Note: the PDK is modified. The flow below ran on ASAP7 with modified .lib files, in which the cells' delays, pin capacitances and power were randomly rescaled. The results are therefore not those of the original ASAP7. The other PDK files (.lef, .gds, wire RC) are unchanged.

--- src/rtl/ctrl_pkg.sv ---
// Shared types and encodings for the multi-cycle addi/bne control unit.
package ctrl_pkg;

    typedef enum logic [2:0] {
        FETCH  = 3'd0,
        DECODE = 3'd1,
        EXEC   = 3'd2,
        WB     = 3'd3,
        BRANCH = 3'd4,
        HALT   = 3'd5
    } ctrl_state_t;

    typedef enum logic [1:0] {
        ADDI = 2'd0,
        BNE  = 2'd1,
        ILL  = 2'd2
    } icls_t;

    localparam logic [6:0] OP_IMM    = 7'b0010011;
    localparam logic [6:0] OP_BRANCH = 7'b1100011;
    localparam logic [2:0] F3_ADDI   = 3'b000;
    localparam logic [2:0] F3_BNE    = 3'b001;

endpackage

--- src/rtl/instr_classify.sv ---
// Combinational instruction classifier: opcode/funct3 fields to instruction class.
module instr_classify
    import ctrl_pkg::*;
(
    input  logic [6:0] opcode,
    input  logic [2:0] funct3,
    output icls_t      icls
);

    // Only addi and bne are supported; everything else is flagged illegal.
    always_comb begin
        icls = ILL;
        if ((opcode == OP_IMM) && (funct3 == F3_ADDI)) begin
            icls = ADDI;
        end else if ((opcode == OP_BRANCH) && (funct3 == F3_BNE)) begin
            icls = BNE;
        end else begin
            icls = ILL;
        end
    end

endmodule

--- src/rtl/mc_ctrl_fsm.sv ---
// Multi-cycle control FSM for addi/bne: owns IR, branch flag, illegal flag and
// the retired-instruction counter. Outputs are registered alongside the state.
module mc_ctrl_fsm
    import ctrl_pkg::*;
#(
    parameter int DATA_WIDTH = 32,
    parameter int CNT_WIDTH  = 32
) (
    input  logic                  clk,
    input  logic                  rst,
    input  logic                  en,
    input  logic [DATA_WIDTH-1:0] instr,
    input  logic                  EQ,
    output logic [DATA_WIDTH-1:0] IR,
    output logic                  ALUctrl,
    output logic                  ALUsrc,
    output logic                  ImmSrc,
    output logic                  RegWrite,
    output logic                  PCWrite,
    output logic                  PCsrc,
    output logic                  illegal,
    output logic [CNT_WIDTH-1:0]  retired
);

    ctrl_state_t           state_q, state_d;
    icls_t                 icls_q, icls_d, icls_dec_s;
    logic [DATA_WIDTH-1:0] ir_q, ir_d;
    logic [CNT_WIDTH-1:0]  retired_q, retired_d;
    logic                  eq_q, eq_d;
    logic                  illegal_q, illegal_d;
    logic                  alu_ctrl_q, alu_ctrl_d;
    logic                  alu_src_q, alu_src_d;
    logic                  imm_src_q, imm_src_d;
    logic                  reg_write_q, reg_write_d;
    logic                  pc_write_q, pc_write_d;
    logic                  pc_src_q, pc_src_d;
    logic                  ir_write_s;

    instr_classify u_classify (
        .opcode (ir_q[6:0]),
        .funct3 (ir_q[14:12]),
        .icls   (icls_dec_s)
    );

    assign ir_write_s = (state_q == FETCH) && en && !rst;

    // Next-state logic; output values are computed for the state being entered.
    always_comb begin
        state_d     = state_q;
        ir_d        = ir_q;
        icls_d      = icls_q;
        eq_d        = eq_q;
        illegal_d   = illegal_q;
        alu_ctrl_d  = 1'b0;
        alu_src_d   = 1'b0;
        imm_src_d   = 1'b0;
        reg_write_d = 1'b0;
        pc_write_d  = 1'b0;
        pc_src_d    = 1'b0;
        retired_d   = retired_q + {{(CNT_WIDTH-1){1'b0}}, pc_write_q};
        case (state_q)
            FETCH: begin
                if (ir_write_s) begin
                    ir_d    = instr;
                    state_d = DECODE;
                end else begin
                    state_d = FETCH;
                end
            end
            DECODE: begin
                icls_d = icls_dec_s;
                if (icls_dec_s == ILL) begin
                    illegal_d = 1'b1;
                    state_d   = HALT;
                end else if (icls_dec_s == ADDI) begin
                    alu_ctrl_d = 1'b1;
                    alu_src_d  = 1'b1;
                    state_d    = EXEC;
                end else begin
                    imm_src_d = 1'b1;
                    state_d   = EXEC;
                end
            end
            EXEC: begin
                if (icls_q == BNE) begin
                    // PCsrc in BRANCH is the inverse of the flag captured here.
                    eq_d       = EQ;
                    pc_write_d = 1'b1;
                    pc_src_d   = ~EQ;
                    imm_src_d  = 1'b1;
                    state_d    = BRANCH;
                end else begin
                    reg_write_d = 1'b1;
                    pc_write_d  = 1'b1;
                    alu_ctrl_d  = 1'b1;
                    alu_src_d   = 1'b1;
                    state_d     = WB;
                end
            end
            WB:      state_d = FETCH;
            BRANCH:  state_d = FETCH;
            HALT:    state_d = HALT;
            default: state_d = FETCH;
        endcase
    end

    // State, instruction, flags, counter and output registers.
    always_ff @(posedge clk) begin
        if (rst) begin
            state_q     <= FETCH;
            icls_q      <= ADDI;
            ir_q        <= {DATA_WIDTH{1'b0}};
            eq_q        <= 1'b0;
            illegal_q   <= 1'b0;
            retired_q   <= {CNT_WIDTH{1'b0}};
            alu_ctrl_q  <= 1'b0;
            alu_src_q   <= 1'b0;
            imm_src_q   <= 1'b0;
            reg_write_q <= 1'b0;
            pc_write_q  <= 1'b0;
            pc_src_q    <= 1'b0;
        end else begin
            state_q     <= state_d;
            icls_q      <= icls_d;
            ir_q        <= ir_d;
            eq_q        <= eq_d;
            illegal_q   <= illegal_d;
            retired_q   <= retired_d;
            alu_ctrl_q  <= alu_ctrl_d;
            alu_src_q   <= alu_src_d;
            imm_src_q   <= imm_src_d;
            reg_write_q <= reg_write_d;
            pc_write_q  <= pc_write_d;
            pc_src_q    <= pc_src_d;
        end
    end

    // Reset masks the controls immediately so a WB/BRANCH cycle cut by reset writes nothing.
    assign ALUctrl  = alu_ctrl_q  & ~rst;
    assign ALUsrc   = alu_src_q   & ~rst;
    assign ImmSrc   = imm_src_q   & ~rst;
    assign RegWrite = reg_write_q & ~rst;
    assign PCWrite  = pc_write_q  & ~rst;
    assign PCsrc    = pc_src_q    & ~rst;
    assign IR       = ir_q;
    assign illegal  = illegal_q;
    assign retired  = retired_q;

endmodule

--- config.mk ---
export PLATFORM = asap7
export DESIGN_NAME = mc_ctrl_fsm
export DESIGN_NICKNAME = d
export VERILOG_FILES = /design/src/rtl/ctrl_pkg.sv /design/src/rtl/instr_classify.sv /design/src/rtl/mc_ctrl_fsm.sv
export SDC_FILE = /design/constraint.sdc
export NUM_CORES = 1
export LEC_CHECK = 0
export BC_NLDM_LIB_FILES = /design/modified/asap7sc7p5t_AO_RVT_FF_nldm_211120.lib /design/modified/asap7sc7p5t_INVBUF_RVT_FF_nldm_220122.lib /design/modified/asap7sc7p5t_OA_RVT_FF_nldm_211120.lib /design/modified/asap7sc7p5t_SIMPLE_RVT_FF_nldm_211120.lib /design/modified/asap7sc7p5t_SEQ_RVT_FF_nldm_220123.lib
export BUFFER_PORTS_ARGS = -buffer_cell BUFx2_ASAP7_75t_R
export CAP_MARGIN = 10
export CORE_UTILIZATION = 54
export CORNER = BC
export CTS_BUF_LIST = BUFx4_ASAP7_75t_R BUFx8_ASAP7_75t_R
export DETAILED_ROUTE_END_ITERATION = 8
export PLACE_DENSITY_LB_ADDON = 0.12
export SLEW_MARGIN = 20
export SYNTH_ARGS = -nofsm -noshare
export SYNTH_HDL_FRONTEND = slang
export SYNTH_HIERARCHICAL = 1
export SYNTH_MINIMUM_KEEP_SIZE = 0
export SYNTH_SLANG_ARGS = --single-unit
--- constraint.sdc ---
# times in ps, capacitances in fF
create_clock -name clk -period 270 [get_ports clk]
set_input_delay 27 -clock clk [delete_from_list [all_inputs] [get_ports clk]]
set_output_delay 27 -clock clk [all_outputs]
set_load 3 [all_outputs]
--- asap7_excerpts/config.mk ---
# Excerpt of asap7/config.mk
# The design's config.mk overrides what is set with ?=.
export DONT_USE_CELLS          = *x1p*_ASAP7* *xp*_ASAP7*
export DONT_USE_CELLS          += SDF* ICG*
export IO_PLACER_H             ?= M4
export IO_PLACER_V             ?= M5
export PLACE_DENSITY ?= 0.60
export MIN_ROUTING_LAYER       ?= M2
export MIN_CLK_ROUTING_LAYER   ?= M4
export MAX_ROUTING_LAYER       ?= M7
--- asap7_excerpts/tech.lef ---
# Excerpt of asap7/lef/asap7_tech_1x_201209.lef
LAYER M2
  TYPE ROUTING ;
  DIRECTION HORIZONTAL ;
  WIDTH 0.018 ;
  PITCH 0.045 0.036 ;
END M2
LAYER M3
  TYPE ROUTING ;
  DIRECTION VERTICAL ;
  PITCH 0.036 ;
  WIDTH 0.018 ;
END M3
LAYER M4
  TYPE ROUTING ;
  DIRECTION HORIZONTAL ;
  PITCH 0.048 ;
  WIDTH 0.024 ;
END M4
LAYER M5
  TYPE ROUTING ;
  DIRECTION VERTICAL ;
  PITCH 0.048 ;
  WIDTH 0.024 ;
END M5
LAYER M6
  TYPE ROUTING ;
  DIRECTION HORIZONTAL ;
  PITCH 0.064 ;
  WIDTH 0.032 ;
END M6
LAYER M7
  TYPE ROUTING ;
  DIRECTION VERTICAL ;
  PITCH 0.064 ;
  WIDTH 0.032 ;
  TYPE ROUTING ;
  DIRECTION VERTICAL ;
END M7
# Excerpt of asap7/lef/asap7sc7p5t_28_R_1x_220121a.lef
SITE asap7sc7p5t
  CLASS CORE ;
  SIZE 0.054 BY 0.270 ;
END asap7sc7p5t
--- asap7_excerpts/setRC.tcl ---
# Excerpt of asap7/setRC.tcl
# Resistance in kohm and capacitance in fF, per um of wire. Final timing uses extracted values instead.
set_layer_rc -layer M2 -resistance 4.62311E-02 -capacitance 1.84542E-01
set_layer_rc -layer M3 -resistance 3.63251E-02 -capacitance 1.53955E-01
set_layer_rc -layer M4 -resistance 2.03083E-02 -capacitance 1.89434E-01
set_layer_rc -layer M5 -resistance 1.93005E-02 -capacitance 1.71593E-01
set_layer_rc -layer M6 -resistance 1.18619E-02 -capacitance 1.76146E-01
set_layer_rc -layer M7 -resistance 1.25311E-02 -capacitance 1.47030E-01
set_wire_rc -signal -resistance 3.23151E-02 -capacitance 1.73323E-01
set_wire_rc -clock -resistance 5.13971E-02 -capacitance 1.44549E-01
--- asap7_excerpts/modified/cells.lib ---
/* Modified .lib (not the original ASAP7 values) */
/* Excerpt of the modified library that the flow read. Cells: for some kinds of gate, the type with
   the most instances after synthesis of run 1. It also covers part of the worst setup path after
   layout of run 1. Some of that path's arcs have their delay table, with only the index points near
   the path's slews and loads. Further tables are examples, with their first few index points only.
   All files have the units and conditions of the first. Everything else is left out. */
/* /design/modified/asap7sc7p5t_AO_RVT_FF_nldm_211120.lib (modified) */
library (asap7sc7p5t_AO_RVT_FF_nldm_211120) {
  delay_model : table_lookup;
  capacitive_load_unit (1,ff);
  leakage_power_unit : "1pW";
  time_unit : "1ps";
  voltage_unit : "1V";
  input_threshold_pct_fall : 50;
  input_threshold_pct_rise : 50;
  nom_voltage : 0.77;
  output_threshold_pct_fall : 50;
  output_threshold_pct_rise : 50;
  slew_lower_threshold_pct_fall : 10;
  slew_lower_threshold_pct_rise : 10;
  slew_upper_threshold_pct_fall : 90;
  slew_upper_threshold_pct_rise : 90;
  lu_table_template (delay_template_7x7_x1) {
    variable_1 : input_net_transition;
    variable_2 : total_output_net_capacitance;
  }
  cell (AOI21x1_ASAP7_75t_R) {
    area : 0.11664;
    leakage_power () {
      value : 53.3231;
    }
    pin (Y) {
      direction : output;
      function : "(!A1 * !B) + (!A2 * !B)";
      timing () {
        related_pin : "A1";
        timing_sense : negative_unate;
        timing_type : combinational;
        cell_rise (delay_template_7x7_x1) {
          index_1 ("5, 10, 20");
          index_2 ("0.36, 0.72");
          values ( \
            "5.31164, 6.23389", \
            "6.14843, 7.17368", \
            "7.29329, 8.47382" \
          );
        }
      }
    }
    pin (A1) {
      direction : input;
      capacitance : 1.73571;
      rise_capacitance : 1.71259;
      fall_capacitance : 1.73571;
    }
    pin (A2) {
      direction : input;
      capacitance : 1.52568;
      rise_capacitance : 1.52438;
      fall_capacitance : 1.52568;
    }
    pin (B) {
      direction : input;
      capacitance : 1.73827;
      rise_capacitance : 1.73827;
      fall_capacitance : 1.73478;
    }
  }
}
/* /design/modified/asap7sc7p5t_INVBUF_RVT_FF_nldm_220122.lib (modified) */
library (asap7sc7p5t_INVBUF_RVT_FF_nldm_211120) {
  lu_table_template (delay_template_7x7_x1) {
    variable_1 : input_net_transition;
    variable_2 : total_output_net_capacitance;
  }
  cell (BUFx2_ASAP7_75t_R) {
    area : 0.0729;
    leakage_power () {
      value : 87.8484;
    }
    pin (Y) {
      direction : output;
      function : "A";
    }
    pin (A) {
      direction : input;
      capacitance : 0.611665;
      rise_capacitance : 0.611665;
      fall_capacitance : 0.611308;
    }
  }
  cell (BUFx3_ASAP7_75t_R) {
    area : 0.08748;
    pin (Y) {
      direction : output;
      function : "A";
      timing () {
        related_pin : "A";
        timing_sense : positive_unate;
        timing_type : combinational;
        cell_fall (delay_template_7x7_x1) {
          index_1 ("10, 20");
          index_2 ("2.88, 5.76");
          values ( \
            "15.8628, 18.6537", \
            "19.0357, 21.8319" \
          );
        }
      }
    }
    pin (A) {
      direction : input;
      capacitance : 0.735124;
      rise_capacitance : 0.734968;
      fall_capacitance : 0.735124;
    }
  }
  cell (INVx1_ASAP7_75t_R) {
    area : 0.04374;
    leakage_power () {
      value : 34.247;
    }
    pin (Y) {
      direction : output;
      function : "!A";
      timing () {
        related_pin : "A";
        timing_sense : negative_unate;
        timing_type : combinational;
        cell_rise (delay_template_7x7_x1) {
          index_1 ("5, 10, 20");
          index_2 ("0.72, 1.44, 2.88");
          values ( \
            "6.84692, 9.45037, 14.5483", \
            "8.79538, 11.6673, 16.7423", \
            "11.5528, 15.3676, 21.3788" \
          );
        }
      }
    }
    pin (A) {
      direction : input;
      capacitance : 0.683716;
      rise_capacitance : 0.683678;
      fall_capacitance : 0.683716;
    }
  }
}
/* /design/modified/asap7sc7p5t_OA_RVT_FF_nldm_211120.lib (modified) */
library (asap7sc7p5t_OA_RVT_FF_nldm_211120) {
  lu_table_template (delay_template_7x7_x1) {
    variable_1 : input_net_transition;
    variable_2 : total_output_net_capacitance;
  }
  power_lut_template (power_template_7x7_x1) {
    variable_1 : input_transition_time;
    variable_2 : total_output_net_capacitance;
  }
  cell (OA211x2_ASAP7_75t_R) {
    area : 0.11664;
    leakage_power () {
      value : 83.5012;
    }
    pin (Y) {
      direction : output;
      function : "(A1 * B * C) + (A2 * B * C)";
      internal_power () {
        related_pin : "C";
        when : "(!A1 * A2 * B)";
        rise_power (power_template_7x7_x1) {
          index_1 ("5, 10");
          index_2 ("1.44, 2.88");
          values ( \
            "0.188659, 0.193591", \
            "0.18691, 0.191675" \
          );
        }
      }
    }
    pin (A1) {
      direction : input;
      capacitance : 0.616929;
      rise_capacitance : 0.611768;
      fall_capacitance : 0.616929;
    }
    pin (A2) {
      direction : input;
      capacitance : 0.650278;
      rise_capacitance : 0.649876;
      fall_capacitance : 0.650278;
    }
    pin (B) {
      direction : input;
      capacitance : 0.498199;
      rise_capacitance : 0.498199;
      fall_capacitance : 0.490532;
    }
    pin (C) {
      direction : input;
      capacitance : 0.509878;
      rise_capacitance : 0.509878;
      fall_capacitance : 0.500622;
    }
  }
  cell (OAI21x1_ASAP7_75t_R) {
    area : 0.11664;
    pin (Y) {
      direction : output;
      function : "(!A1 * !A2) + (!B)";
      timing () {
        related_pin : "A2";
        timing_sense : negative_unate;
        timing_type : combinational;
        cell_rise (delay_template_7x7_x1) {
          index_1 ("10, 20");
          index_2 ("0.72, 1.44");
          values ( \
            "7.21349, 8.77523", \
            "8.71029, 10.4942" \
          );
        }
      }
    }
    pin (A1) {
      direction : input;
      capacitance : 1.4127;
      rise_capacitance : 1.4127;
      fall_capacitance : 1.39641;
    }
    pin (A2) {
      direction : input;
      capacitance : 1.22997;
      rise_capacitance : 1.22848;
      fall_capacitance : 1.22997;
    }
    pin (B) {
      direction : input;
      capacitance : 1.57193;
      rise_capacitance : 1.57123;
      fall_capacitance : 1.57193;
    }
  }
}
/* /design/modified/asap7sc7p5t_SIMPLE_RVT_FF_nldm_211120.lib (modified) */
library (asap7sc7p5t_SIMPLE_RVT_FF_nldm_250407) {
  lu_table_template (delay_template_7x7) {
    variable_1 : input_net_transition;
    variable_2 : total_output_net_capacitance;
  }
  power_lut_template (power_template_7x7) {
    variable_1 : input_transition_time;
    variable_2 : total_output_net_capacitance;
  }
  cell (AND3x1_ASAP7_75t_R) {
    area : 0.08748;
    cell_leakage_power : 41.2687;
    leakage_power () {
      value : 41.2687;
    }
    pin (Y) {
      direction : output;
      function : "(A * B * C)";
    }
    pin (A) {
      direction : input;
      capacitance : 0.940784;
      rise_capacitance : 0.939488;
      fall_capacitance : 0.940784;
    }
    pin (B) {
      direction : input;
      capacitance : 0.881924;
      rise_capacitance : 0.881924;
      fall_capacitance : 0.865837;
    }
    pin (C) {
      direction : input;
      capacitance : 0.9294;
      rise_capacitance : 0.9294;
      fall_capacitance : 0.912208;
    }
  }
  cell (AND3x2_ASAP7_75t_R) {
    area : 0.10206;
    pin (Y) {
      direction : output;
      function : "(A * B * C)";
      timing () {
        related_pin : "C";
        timing_sense : positive_unate;
        timing_type : combinational;
        cell_rise (delay_template_7x7) {
          index_1 ("10, 20");
          index_2 ("1.44, 2.88, 5.76");
          values ( \
            "17.6763, 20.0768, 24.0634", \
            "18.724, 21.1257, 25.1054" \
          );
        }
      }
    }
    pin (A) {
      direction : input;
      capacitance : 0.941941;
      rise_capacitance : 0.940702;
      fall_capacitance : 0.941941;
    }
    pin (B) {
      direction : input;
      capacitance : 0.881762;
      rise_capacitance : 0.881762;
      fall_capacitance : 0.865944;
    }
    pin (C) {
      direction : input;
      capacitance : 0.929546;
      rise_capacitance : 0.929546;
      fall_capacitance : 0.912493;
    }
  }
  cell (NAND2x1_ASAP7_75t_R) {
    area : 0.08748;
    cell_leakage_power : 61.3392;
    leakage_power () {
      value : 61.3392;
    }
    pin (Y) {
      direction : output;
      function : "(!A) + (!B)";
      timing () {
        related_pin : "A";
        timing_sense : negative_unate;
        timing_type : combinational;
        cell_rise (delay_template_7x7) {
          index_1 ("5, 10");
          index_2 ("0.72, 1.44, 2.88");
          values ( \
            "8.84063, 11.1232, 15.5602", \
            "10.7091, 13.0053, 17.4726" \
          );
        }
      }
      internal_power () {
        related_pin : "B";
        rise_power (power_template_7x7) {
          index_1 ("5, 10, 20");
          index_2 ("0.72, 1.44");
          values ( \
            "0.139856, 0.152907", \
            "0.127557, 0.13888", \
            "0.123209, 0.129983" \
          );
        }
      }
    }
    pin (A) {
      direction : input;
      capacitance : 1.03582;
      rise_capacitance : 1.03582;
      fall_capacitance : 1.0035;
    }
    pin (B) {
      direction : input;
      capacitance : 1.03733;
      rise_capacitance : 1.03578;
      fall_capacitance : 1.03733;
    }
  }
  cell (NOR2x1_ASAP7_75t_R) {
    area : 0.08748;
    cell_leakage_power : 55.9649;
    leakage_power () {
      value : 55.9649;
    }
    pin (Y) {
      direction : output;
      function : "(!A * !B)";
      timing () {
        related_pin : "A";
        timing_sense : negative_unate;
        timing_type : combinational;
        cell_rise (delay_template_7x7) {
          index_1 ("5, 10");
          index_2 ("0.72, 1.44, 2.88");
          values ( \
            "6.38392, 8.16131, 11.6376", \
            "7.53061, 9.36473, 12.8585" \
          );
        }
      }
    }
    pin (A) {
      direction : input;
      capacitance : 1.3618;
      rise_capacitance : 1.31594;
      fall_capacitance : 1.3618;
    }
    pin (B) {
      direction : input;
      capacitance : 1.38024;
      rise_capacitance : 1.38024;
      fall_capacitance : 1.37779;
    }
  }
  cell (OR3x1_ASAP7_75t_R) {
    area : 0.08748;
    cell_leakage_power : 48.0524;
    leakage_power () {
      value : 48.0524;
    }
    pin (Y) {
      direction : output;
      function : "(A) + (B) + (C)";
    }
    pin (A) {
      direction : input;
      capacitance : 0.653695;
      rise_capacitance : 0.653695;
      fall_capacitance : 0.652467;
    }
    pin (B) {
      direction : input;
      capacitance : 0.613187;
      rise_capacitance : 0.60146;
      fall_capacitance : 0.613187;
    }
    pin (C) {
      direction : input;
      capacitance : 0.646268;
      rise_capacitance : 0.633163;
      fall_capacitance : 0.646268;
    }
  }
  cell (OR4x2_ASAP7_75t_R) {
    area : 0.11664;
    pin (Y) {
      direction : output;
      function : "(A) + (B) + (C) + (D)";
      timing () {
        related_pin : "B";
        timing_sense : positive_unate;
        timing_type : combinational;
        cell_fall (delay_template_7x7) {
          index_1 ("20, 40, 80");
          index_2 ("1.44, 2.88, 5.76");
          values ( \
            "39.8615, 43.8183, 50.1647", \
            "45.2263, 49.1981, 55.5282", \
            "53.8207, 57.9349, 64.4784" \
          );
        }
      }
    }
    pin (A) {
      direction : input;
      capacitance : 0.656953;
      rise_capacitance : 0.656953;
      fall_capacitance : 0.655805;
    }
    pin (B) {
      direction : input;
      capacitance : 0.61397;
      rise_capacitance : 0.602273;
      fall_capacitance : 0.61397;
    }
    pin (C) {
      direction : input;
      capacitance : 0.611683;
      rise_capacitance : 0.599487;
      fall_capacitance : 0.611683;
    }
    pin (D) {
      direction : input;
      capacitance : 0.629715;
      rise_capacitance : 0.616013;
      fall_capacitance : 0.629715;
    }
  }
  cell (OR5x1_ASAP7_75t_R) {
    area : 0.11664;
    pin (Y) {
      direction : output;
      function : "(A) + (B) + (C) + (D) + (E)";
      timing () {
        related_pin : "B";
        timing_sense : positive_unate;
        timing_type : combinational;
        cell_fall (delay_template_7x7) {
          index_1 ("20, 40, 80");
          index_2 ("2.88, 5.76, 11.52");
          values ( \
            "47.1397, 57.4375, 75.27", \
            "52.147, 62.4756, 80.3599", \
            "59.943, 70.4931, 88.7188" \
          );
        }
      }
    }
    pin (A) {
      direction : input;
      capacitance : 0.56734;
      rise_capacitance : 0.56734;
      fall_capacitance : 0.565436;
    }
    pin (B) {
      direction : input;
      capacitance : 0.522478;
      rise_capacitance : 0.511084;
      fall_capacitance : 0.522478;
    }
    pin (C) {
      direction : input;
      capacitance : 0.520474;
      rise_capacitance : 0.508527;
      fall_capacitance : 0.520474;
    }
    pin (D) {
      direction : input;
      capacitance : 0.52088;
      rise_capacitance : 0.508005;
      fall_capacitance : 0.52088;
    }
    pin (E) {
      direction : input;
      capacitance : 0.561649;
      rise_capacitance : 0.547954;
      fall_capacitance : 0.561649;
    }
  }
  cell (XNOR2x2_ASAP7_75t_R) {
    area : 0.16038;
    cell_leakage_power : 103.425;
    leakage_power () {
      value : 103.425;
    }
    pin (Y) {
      direction : output;
      function : "(A * B) + (!A * !B)";
      timing () {
        related_pin : "A";
        timing_sense : non_unate;
        timing_type : combinational;
        cell_rise (delay_template_7x7) {
          index_1 ("5, 10, 20");
          index_2 ("1.44, 2.88");
          values ( \
            "30.2735, 33.5839", \
            "31.9604, 35.2787", \
            "34.9128, 38.2269" \
          );
        }
      }
    }
    pin (A) {
      direction : input;
      capacitance : 1.4502;
      rise_capacitance : 1.44161;
      fall_capacitance : 1.4502;
    }
    pin (B) {
      direction : input;
      capacitance : 1.35922;
      rise_capacitance : 1.35922;
      fall_capacitance : 1.23041;
    }
  }
}
/* /design/modified/asap7sc7p5t_SEQ_RVT_FF_nldm_220123.lib (modified) */
library (asap7sc7p5t_SEQ_RVT_FF_nldm_220123) {
  lu_table_template (delay_template_7x7) {
    variable_1 : input_net_transition;
    variable_2 : total_output_net_capacitance;
  }
  power_lut_template (passive_power_template_7x1) {
    variable_1 : input_transition_time;
  }
  cell (DFFHQNx1_ASAP7_75t_R) {
    area : 0.2916;
    leakage_power () {
      value : 173.303;
    }
    pin (QN) {
      direction : output;
      function : "IQN";
      timing () {
        related_pin : "CLK";
        timing_sense : non_unate;
        timing_type : rising_edge;
        cell_fall (delay_template_7x7) {
          index_1 ("10, 20, 40");
          index_2 ("2.88, 5.76");
          values ( \
            "35.3379, 42.6023", \
            "37.56, 44.8268", \
            "40.7743, 48.0409" \
          );
        }
      }
    }
    pin (CLK) {
      direction : input;
      capacitance : 0.553331;
      rise_capacitance : 0.548496;
      fall_capacitance : 0.553331;
      internal_power () {
        when : "(!D * !QN)";
        fall_power (passive_power_template_7x1) {
          index_1 ("5, 10, 20");
          values ( \
            "0.503657, 0.499592, 0.495973" \
          );
        }
      }
    }
    pin (D) {
      direction : input;
      capacitance : 0.658631;
      rise_capacitance : 0.658631;
      fall_capacitance : 0.656411;
    }
    ff (IQN,IQNN) {
      clocked_on : "CLK";
      next_state : "!D";
    }
  }
}
Results with the modified .lib:
# --- Use of the excerpt's cells after synthesis of run 1 ---
synth_cell_usage:
  columns: ["cell", "n", "total_area_um2"]
  rows:
  - ["INVx1", 78, 3.412]
  - ["DFFHQNx1", 75, 21.870]
  - ["NAND2x1", 51, 4.461]
  - ["OA211x2", 38, 4.432]
  - ["OR3x1", 21, 1.837]
  - ["BUFx2", 20, 1.458]
  - ["AND3x1", 18, 1.575]
  - ["NOR2x1", 14, 1.225]
  - ["OAI21x1", 10, 1.166]
  - ["AOI21x1", 6, 0.700]
  - ["OR5x1", 3, 0.350]
  - ["XNOR2x2", 2, 0.321]
  - ["OR4x2", 2, 0.233]
  - ["AND3x2", 1, 0.102]
  - ["BUFx3", 1, 0.087]
  - ["types not in the excerpt (9)", 40, 4.214]
  - ["all cells", 380, 47.443]

# --- Slew, load and delay along the final worst setup path of run 1 ---
# Loads are pin plus wire capacitance. Wire resistance can move a delay away from a plain table lookup.
layout_launch:
  path_kind: "reg2reg"
  launch_clock_arrival_ps: 48.1
layout_path_arcs:
  columns: ["cell", "arc", "edge_in_out", "wire_delay_in_ps", "input_transition_ps", "fanout", "load_fF", "arc_delay_ps"]
  rows:
  - ["DFFHQNx1", "CLK to QN", "rise to fall", 0.0, 18.8, 5, 4.88, 42.1]
  - ["OR5x1", "B to Y", "fall to fall", 0.2, 29.6, 5, 4.43, 54.5]
  - ["OR4x2", "B to Y", "fall to fall", 0.9, 39.1, 4, 4.22, 51.7]
  - ["OR4x2", "C to Y", "fall to fall", 0.4, 24.7, 2, 1.56, 42.1]
  - ["BUFx3", "A to Y", "fall to fall", 0.1, 14.8, 4, 5.13, 19.4]
  - ["OAI21x1", "A2 to Y", "fall to rise", 0.3, 12.8, 1, 0.99, 8.2]
  - ["AND3x2", "C to Y", "rise to rise", 0.1, 10.9, 1, 0.80, 16.7]
layout_capture:
  t_arrival_ps: 285.1
  required_ps: 312.2
  setup_slack_ps: 27.1

Results with the modified .lib:
==> results.toml, run 1 <==
[run_status]
run_status = "complete, no violations"

[logic_synthesis]
syn_nets = 416
ys.warnings.count = 33
synth-seq-cells = 75
synth_top_area_share_pct = 46.1
synth_area_leader_cell = "DFFHQNx1"
synth_cells = 380
ys_seq_area_share_pct = 46.1
avgSynthCellArea_um2 = 0.125
netlist_area_um2 = 47.4
synth_cell_type_count = 24
synth.area.top_cells = "DFFHQNx1, NAND2x1, OA211x2"

[sta]
max-slew-margin-rel_pct = 72.8
rsz0062_at_grt = "no"
clock_skew_ps = 2.96
worst-slew-pin-transition_ps = 87.1
report.final.setup_viol = 0
fin_ws_ps = 27.1
fin_tns_setup_ps = 0
report.final.slew_viol_count = 0
holdWs_ps = 8.34
max_freq_mhz = 4120
final_hold_viol_count = 0
post-route-min-period_ps = 243
period_share_pct = 90.0

[place]
post-place-ws_ps = 25.5
io_buffers = 106
hpwl_um = 653
gp_congestion = 0.561

[drt]
drtIter0Drc = 59
first_pass_iters = 4
dr_total_vias = 3594
wirelength_um = 891
wl_per_cell_um = 1.51
final_antenna_net_count = 0
viasPerCell = 6.07
route.detailed.drc = 0

[critical_path]
cp_max_fo = 5
reg2reg_slack_ps = 27
arrival_ps = 285
crit_type = "reg -> reg"
critical_path_required_ps = 312
start_kind = "flop"
cp-end-kind = "flop"

[floorplanning]
start_util_pct = 55.3
design.core.area_um2 = 85.8
die_h_um = 11.4
top_level_ports = 107
dieArea_um2 = 129
fp.dieW_um = 11.4
num_rows = 34

[finish]
syn_to_final_growth_pct = 27.7
diodes = 0
drive_above_1_share_pct = 43.7
fillCellCount = 448
nNetsFinal = 557

[clock_network]
clk_pin_slew_ps = 19
clockRootBuffer = "BUFx4"
cts_max_level = 3
ctsResizeCount = 0
cts_num_sinks = 75
cts_made_buffers = 9
clock_path_buffers = 2
cts_tree = "built"
clk_latency_ps = 48

[pwr]
peakVddDrop_uv = 3300
p_per_area_nw_per_um2 = 11000
leakage_nw = 35.6

[grt]
gr-total-overflow = 0
track_usage_pct = 8.78
grt_max_degree = 34
grt_pass1_vias = 3555
grt_pass1_wl_um = 1470

[worst_hold_path]
hp-class = "in -> reg"

[run]
maxCapViolCount = 0
## cell usage after synthesis
cell       n
OR4x2      2
OR2x2     11
AND3x1    18
DFFHQNx1  75
OA21x2     3
NAND2x1   51
XOR2x2     1
AOI211x1   4
BUFx3      1
OR5x1      3
INVx1     78
AO21x1     4
XNOR2x2    2
OR3x1     21
AND3x2     1
OA211x2   38
OR4x1     11
OAI21x1   10
BUFx2     20
AND4x1     2
AOI21x1    6
AND2x2     3
AND2x4     1
NOR2x1    14
## layer usage
metal | vias up | GRT usage [%] | routed length (um) | share of wire [%]
M7 | - | 0 | 0 | 0
M6 | 0 | 0 | 0 | 0
M5 | 0 | 3.97 | 55 | 6.2
M4 | 71 | 5.33 | 113 | 13
M3 | 203 | 16.4 | 406 | 46
M2 | 1810 | 17.7 | 316 | 35
M1 | 1510 | - | - | -
## sequential cells by signal, indices dropped and copies added, names as in the netlist
name and count:
pc_write_q 1, imm_src_q 1, alu_src_q 1, retired 32
icls_q 2, pc_src_q 1, IR 32, reg_write_q 1
state_q 3, illegal 1
## placed cells by master (no fill, tap or decap), drive strengths merged, types with 6 or more instances in the layout
cell type  instances
BUF              162
INV               81
DFFHQN            75
NAND2             51
OA211             38
OR3               21
AND3              19
NOR2              14
OR4               13
OR2               11
OAI21             10
AOI21              6
## per-stage QoR
| step | power, W | std cells | cell area (um^2) | utilization [%] |
|---|---|---|---|---|
| after floorplan | 0.000403 | 380 | 47.4 | - |
| after global placement | 0.000432 | 545 | 56.7 | 66.2 |
| after detailed placement | 0.000432 | 545 | 56.7 | 66.2 |
| after CTS | 0.000667 | 592 | 60.6 | 70.6 |
| after global routing | 0.000686 | 592 | 60.6 | 70.6 |
| final | 0.000665 | 592 | 60.6 | 70.6 |
## area by class of cell
| cell class | count | area [um^2] | area share (%) |
|---|---|---|---|
| inverters | 78 | 3.43 | 5.66 |
| clock buffers | 11 | 1.20 | 1.97 |
| flip-flops and latches | 75 | 21.9 | 36.1 |
| repair buffers | 151 | 11.2 | 18.6 |
| clock inverters | 3 | 0.219 | 0.361 |
| multi-input cells | 206 | 20.6 | 34.1 |
| well taps | 68 | 1.98 | 3.27 |
## critical path: stages, from the launching register on
cell	delay (ps)
DFFHQNx1	42
OR5x1	55
OR4x2	52
OR4x2	42
BUFx3	19
OAI21x1	8
AND3x2	17
## timing repair
item	CTS	global route
hold endpoints to repair	33	0
setup buffers	0	0
hold buffers	33	0
## worst paths after layout
check,endpoint,startpoint,cells after the start
setup / recovery,retired[16]$_SDFF_PP0_,retired[0]$_SDFF_PP0_,6
hold / removal,IR[25]$_SDFFE_PP0P_,instr[25],3
setup reg to reg,retired[16]$_SDFF_PP0_,retired[0]$_SDFF_PP0_,6
hold reg to reg,retired[17]$_SDFF_PP0_,retired[17]$_SDFF_PP0_,1
## kinds of logic (layout without fill, tap and decap cells)
family                 count (synthesis)  after routing  synth area share [%]
AO/OA/AOI/OAI                         65             65                  16.1
flip-flops                            75             75                  46.1
buffers and inverters                 99            243                  10.4
AND/OR/NAND/NOR                      138            138                  26.3
XOR/XNOR                               3              3                  1.01
## report_power, final
group	switching (W)	leakage, nW	internal [W]	total (W)
clock network	0.000147	1.08	0.0000862	0.000233
logic	0.0000674	20.4	0.0000469	0.000114
registers	0.0000127	14.1	0.000304	0.000317
(Power assumes the default switching activity.)
==> run 2: changes to the inputs <==
--- a/config.mk
+++ b/config.mk
@@ -8,7 +8,7 @@
 export BC_NLDM_LIB_FILES = /design/modified/asap7sc7p5t_AO_RVT_FF_nldm_211120.lib /design/modified/asap7sc7p5t_INVBUF_RVT_FF_nldm_220122.lib /design/modified/asap7sc7p5t_OA_RVT_FF_nldm_211120.lib /design/modified/asap7sc7p5t_SIMPLE_RVT_FF_nldm_211120.lib /design/modified/asap7sc7p5t_SEQ_RVT_FF_nldm_220123.lib
 export BUFFER_PORTS_ARGS = -buffer_cell BUFx2_ASAP7_75t_R
 export CAP_MARGIN = 10
-export CORE_UTILIZATION = 54
+export CORE_UTILIZATION = 24
 export CORNER = BC
 export CTS_BUF_LIST = BUFx4_ASAP7_75t_R BUFx8_ASAP7_75t_R
 export DETAILED_ROUTE_END_ITERATION = 8
Results with the modified .lib:
==> run 2 against run 1 <==
  * First-iteration DRC count grew 6.8%
  * Final cell count grew 5.9%
  * Clock-buffer cell count grew 1
  * Clock power grew 14%
  * Die area grew 99%
  * Setup slack lost 5.8 ps
  * Via count grew 0.78%
  * Core utilization shrank 39 points
  * Power grew 4.7%
  * Combinational power is essentially flat
  * Sequential power is essentially flat
==> results.toml, run 2 (same netlist as run 1, synthesis figures left out) <==
[critical_path]
arrival_ps = 291
path_buf_inv = 0
critPathSlowestCell = "OR4x2"
max_stage_delay_ps = 53
crit_type = "reg -> reg"
crit_family = "simple AND/OR/NAND/NOR gates"
cp-startpoint = "retired[1]$_SDFF_PP0_"
cp-end-kind = "flop"
regToRegStartpoint = "retired[1]$_SDFF_PP0_"
critical_path_required_ps = 313
worstPathCellList = "OR5x1, OR4x2, OR4x2, OR3x1, AOI21x1"
cp_max_fo = 5
crit_top_cell = "OR4x2"
start_kind = "flop"

[pwr]
peakVddDrop_uv = 2550
p_per_area_nw_per_um2 = 11300
leakage_nw = 35.6

[finish]
nNetsFinal = 556
drive_above_1_share_pct = 43.8
syn_to_final_growth_pct = 30.1
diodes = 0
mostFrequentLayoutCell = "BUFx2"
mostFrequentLayoutCells = "BUFx2, INVx1, DFFHQNx1, NAND2x1, OA211x2"
fillCellCount = 943

[run]
maxCapViolCount = 0

[sta]
report.final.setup_viol = 0
period_share_pct = 92.1
holdWs_ps = 5.92
worst-slew-pin-transition_ps = 105
rsz0062_at_grt = "no"
max-slew-margin-rel_pct = 67.2
report.final.slew_viol_count = 0
fin_ws_ps = 21.3
clock_skew_ps = 4.18
max_freq_mhz = 4020
fin_tns_setup_ps = 0
post-route-min-period_ps = 249
final_hold_viol_count = 0

[drt]
wl_m4_um = 128
dr_total_vias = 3622
drtIter0Drc = 63
route.detailed.drc = 0
viasPerCell = 5.78
wirelength_um = 1050
final_antenna_net_count = 0
route.m3.wl_um = 435
wl_m2_um = 446
first_pass_iters = 3
wl_per_cell_um = 1.68

[clock_network]
clock_path_buffers = 2
cts_max_level = 3
postCtsSetupRepairBufs = 0
cts_num_sinks = 75
clk_pin_slew_ps = 20
clk_latency_ps = 51
cts_tree = "built"
clockRootBuffer = "BUFx4"
cts_made_buffers = 9
ctsResizeCount = 0

[place]
post-place-ws_ps = 19.9
hpwl_um = 772
gp_congestion = 0.517
io_buffers = 106

[grt]
grt_pass1_vias = 3638
grt_max_degree = 41
track_usage_pct = 5.14
grt_pass1_wl_um = 1710
gr-total-overflow = 0

[worst_hold_path]
hp-class = "in -> reg"
min_from = "instr[28]"

[floorplanning]
design.core.area_um2 = 193
num_rows = 51
start_util_pct = 24.6
die_h_um = 16.1
top_level_ports = 107
dieArea_um2 = 258
fp.dieW_um = 16.1

[run_status]
run_status = "complete, no violations"
[run 2: layer usage]
layer / vias up / GRT usage, % / part of all wire, %
M7: - / 0 / 0
M6: 0 / 0 / 0
M5: 0 / 1.86 / 4.1
M4: 49 / 3.89 / 12
M3: 178 / 8.83 / 41
M2: 1885 / 11.0 / 42
M1: 1510 / - / -
[run 2: worst reg2reg max path: stages (launching register included)]
cell,delay (ps)
DFFHQNx1,39
OR5x1,52
OR4x2,51
OR4x2,53
OR3x1,38
AOI21x1,10
[run 2: where the power goes]
part / switching, W / internal, W
sequential: 0.0000123 / 0.000304
combinational: 0.0000676 / 0.0000471
clock: 0.000164 / 0.000101
[run 2: worst paths after layout]
kind | end | slack (ps) | depth (start not counted)
min reg2reg | retired[17]$_SDFF_PP0_ | 34 | 1
min | IR[28]$_SDFFE_PP0P_ | 6 | 3
max | retired[17]$_SDFF_PP0_ | 21 | 5
max reg2reg | retired[17]$_SDFF_PP0_ | 21 | 5
[run 2: through the flow]
step	total power, W	instance area (um^2)	util (%)	instances
detailed placement	0.000434	57.6	29.9	578
global route	0.000726	61.7	32.1	627
CTS	0.000707	61.7	32.1	627
finish	0.000696	61.7	32.1	627
global placement	0.000434	57.6	29.9	578
floorplan	0.000403	47.4	-	380
[run 2: timing repair]
| action | in CTS | in global routing |
|---|---|---|
| endpoints found under the setup margin | 0 | 0 |
| hold buffers | 33 | 0 |
| hold endpoints to repair | 33 | 0 |
[run 2: layout make-up]
type                       count  area (um^2)  share of cell area, %
sequential                    75         21.9                   35.4
multi-input combinational    206         20.6                   33.4
timing repair buffer         150         11.2                   18.1
inverter                      78         3.43                   5.55
tap                          102         2.97                   4.82
clock buffer                  12         1.37                   2.22
clock inverter                 4        0.321                  0.519
==> run 3: changes to the inputs <==
--- a/config.mk
+++ b/config.mk
@@ -16,6 +16,4 @@
 export SLEW_MARGIN = 20
 export SYNTH_ARGS = -nofsm -noshare
 export SYNTH_HDL_FRONTEND = slang
-export SYNTH_HIERARCHICAL = 1
-export SYNTH_MINIMUM_KEEP_SIZE = 0
 export SYNTH_SLANG_ARGS = --single-unit
Results with the modified .lib:
==> run 3 against run 2 <==
  * Core utilization fell by 0.21 points
  * Global-route usage rose by 0.086 points
  * Wire length rose by 2.1%
  * Die area rose by 0.22%
  * Clock skew fell by 0.43 ps
  * Synthesized area rose by 0.25%
  * Register-to-register slack got worse by 7 ps
  * Setup slack got worse by 7.0 ps
==> results.toml, run 3 <==
[logic_synthesis]
post-synth-top-count-cell = "DFFHQNx1"
synth_cells = 369
ys.warnings.count = 1
syn_nets = 405
avgSynthCellArea_um2 = 0.129
netlist_area_um2 = 47.6
synth_top_area_share_pct = 46.0
synthTopCellsByCount = "DFFHQNx1, INVx1, NAND2x1, OA211x2, BUFx2"
async_flop_share_pct = 0
synth-seq-cells = 75
ys_seq_area_share_pct = 46.0
synth_cell_type_count = 29
synth.area.top_cells = "DFFHQNx1, OA211x2, NAND2x1"
synth-main-ff-cell = "DFFHQNx1"
synth_area_leader_cell = "DFFHQNx1"

[clock_network]
cts_made_buffers = 9
clk_pin_slew_ps = 21
cts_tree = "built"
cts_num_sinks = 75
clock_path_buffers = 2
clk_latency_ps = 51
clockRootBuffer = "BUFx4"
postCtsSetupRepairBufs = 0
cts_max_level = 3

[grt]
gr-total-overflow = 0
grt_max_degree = 36
grt_pass1_vias = 3533
grt_pass1_wl_um = 1720
track_usage_pct = 5.23

[run]
maxCapViolCount = 0

[critical_path]
cp-startpoint = "retired[7]$_SDFF_PP0_"
crit_type = "reg -> reg"
arrival_ps = 304
critical_path_required_ps = 318
cp-end-kind = "flop"
start_kind = "flop"
regToRegStartpoint = "retired[7]$_SDFF_PP0_"
cp_max_fo = 5

[place]
gp_congestion = 0.534
dpl.cell_count = 567
hpwl_um = 797
io_buffers = 106
place_area_um2 = 57.6

[sta]
report.final.setup_viol = 0
clock_skew_ps = 3.75
rsz0062_at_grt = "no"
fin_tns_setup_ps = 0
max-slew-margin-rel_pct = 70.9
report.final.slew_viol_count = 0
post-route-min-period_ps = 256
max_freq_mhz = 3910
worst-slew-pin-transition_ps = 93.1
final_hold_viol_count = 0
period_share_pct = 94.7

[finish]
final_cells = 616
nNetsFinal = 545
diodes = 0
final_cell_area_um2 = 61.6
drive_above_1_share_pct = 46.3
syn_to_final_growth_pct = 29.5
mostFrequentLayoutCell = "BUFx2"
mostFrequentLayoutCells = "BUFx2, DFFHQNx1, INVx1, NAND2x1, OA211x2"

[pwr]
p_comb_share_pct = 29.2
p_per_area_nw_per_um2 = 14300
clkPwrFrac_pct = 28.3
p_switching_w = 0.000359
pwr-share-seq_pct = 42.5
leakage_nw = 35.8
swShare_pct = 40.9
p_int_w = 0.000519
peakVddDrop_uv = 2920

[drt]
wl_per_cell_um = 1.75
wl_m2_um = 459
drtIter0Drc = 67
route.m3.wl_um = 482
top_layer_used = "M5"
first_pass_iters = 2
wirelength_um = 1080
wl_m4_um = 66
viasPerCell = 5.86
dr_total_vias = 3609
route.detailed.drc = 0
final_antenna_net_count = 0

[worst_hold_path]
min_from = "instr[27]"
hp-class = "in -> reg"

[floorplanning]
fp.dieW_um = 16.1
start_util_pct = 24.6
top_level_ports = 107
num_rows = 51
design.core.area_um2 = 193
die_h_um = 16.1
dieArea_um2 = 258

[run_status]
run_status = "complete, no violations"
## run 3: power groups by stage
stage,Clock [W],Combinational [W],Sequential (W)
final,0.000249,0.000256,0.000374
after global routing,0.000269,0.000270,0.000376
after CTS,0.000256,0.000259,0.000374
after detailed placement,0,0.000249,0.000385
after global placement,0,0.000249,0.000385
after floorplan,0,0.000192,0.000382
## run 3: logic make-up after synthesis
group	share of synthesized area [%]
DFF	46.0
buffers and inverters	10.8
and+or+nand+nor	24.1
AOI/OAI and AO/OA	17.1
xor gates and xnor gates	2.02
## run 3: final cells by class
type	instances	area, um^2
clock buffers	10	1.09
flip-flops and latches	75	21.9
clock inverters	6	0.437
repair buffers	153	11.4
fillers	967	132
inverters	73	3.21
well taps	102	2.97
multi-input cells	197	20.6
## run 3: metal layers
layer | global-route usage [%] | vias up
M1 | - | 1488
M2 | 11.4 | 1878
M3 | 9.52 | 163
M4 | 2.29 | 80
M5 | 2.53 | 0
M6 | 0 | 0
M7 | 0 | -
## run 3: path summary, 6_finish.rpt
path         slack (ps)  cells after the start                endpoint
max                  14                      5  retired[26]$_SDFF_PP0_
min                   6                      3     IR[27]$_SDFFE_PP0P_
max reg2reg          14                      5  retired[26]$_SDFF_PP0_
min reg2reg          32                      1    illegal$_SDFFE_PP0P_
## run 3: repair_timing
action,4_1_cts,5_1_grt
endpoints found under the hold margin,33,0
resized for setup,0,0
hold buffers,33,0
## run 3: metrics by stage
step | total power (W) | setup WS, ps | util, % | hold WS (ps)
3_3_place_gp | 0.000634 | 15.2 | 29.8 | 31.3
3_5_place_dp | 0.000634 | 15.0 | 29.8 | 32.0
2_1_floorplan | 0.000574 | 8.86 | - | 30.6
6_report | 0.000879 | 14.3 | 31.8 | 5.60
4_1_cts | 0.000889 | 16.4 | 31.8 | 3.29
5_1_grt | 0.000915 | 10.8 | 31.8 | 1.91
## run 3: critical path, cell delays in order, from the launching register on
cell	delay [ps]
DFFHQNx1	39
OR4x1	37
OR5x1	60
OR4x1	50
OR4x1	42
OA211x2	24
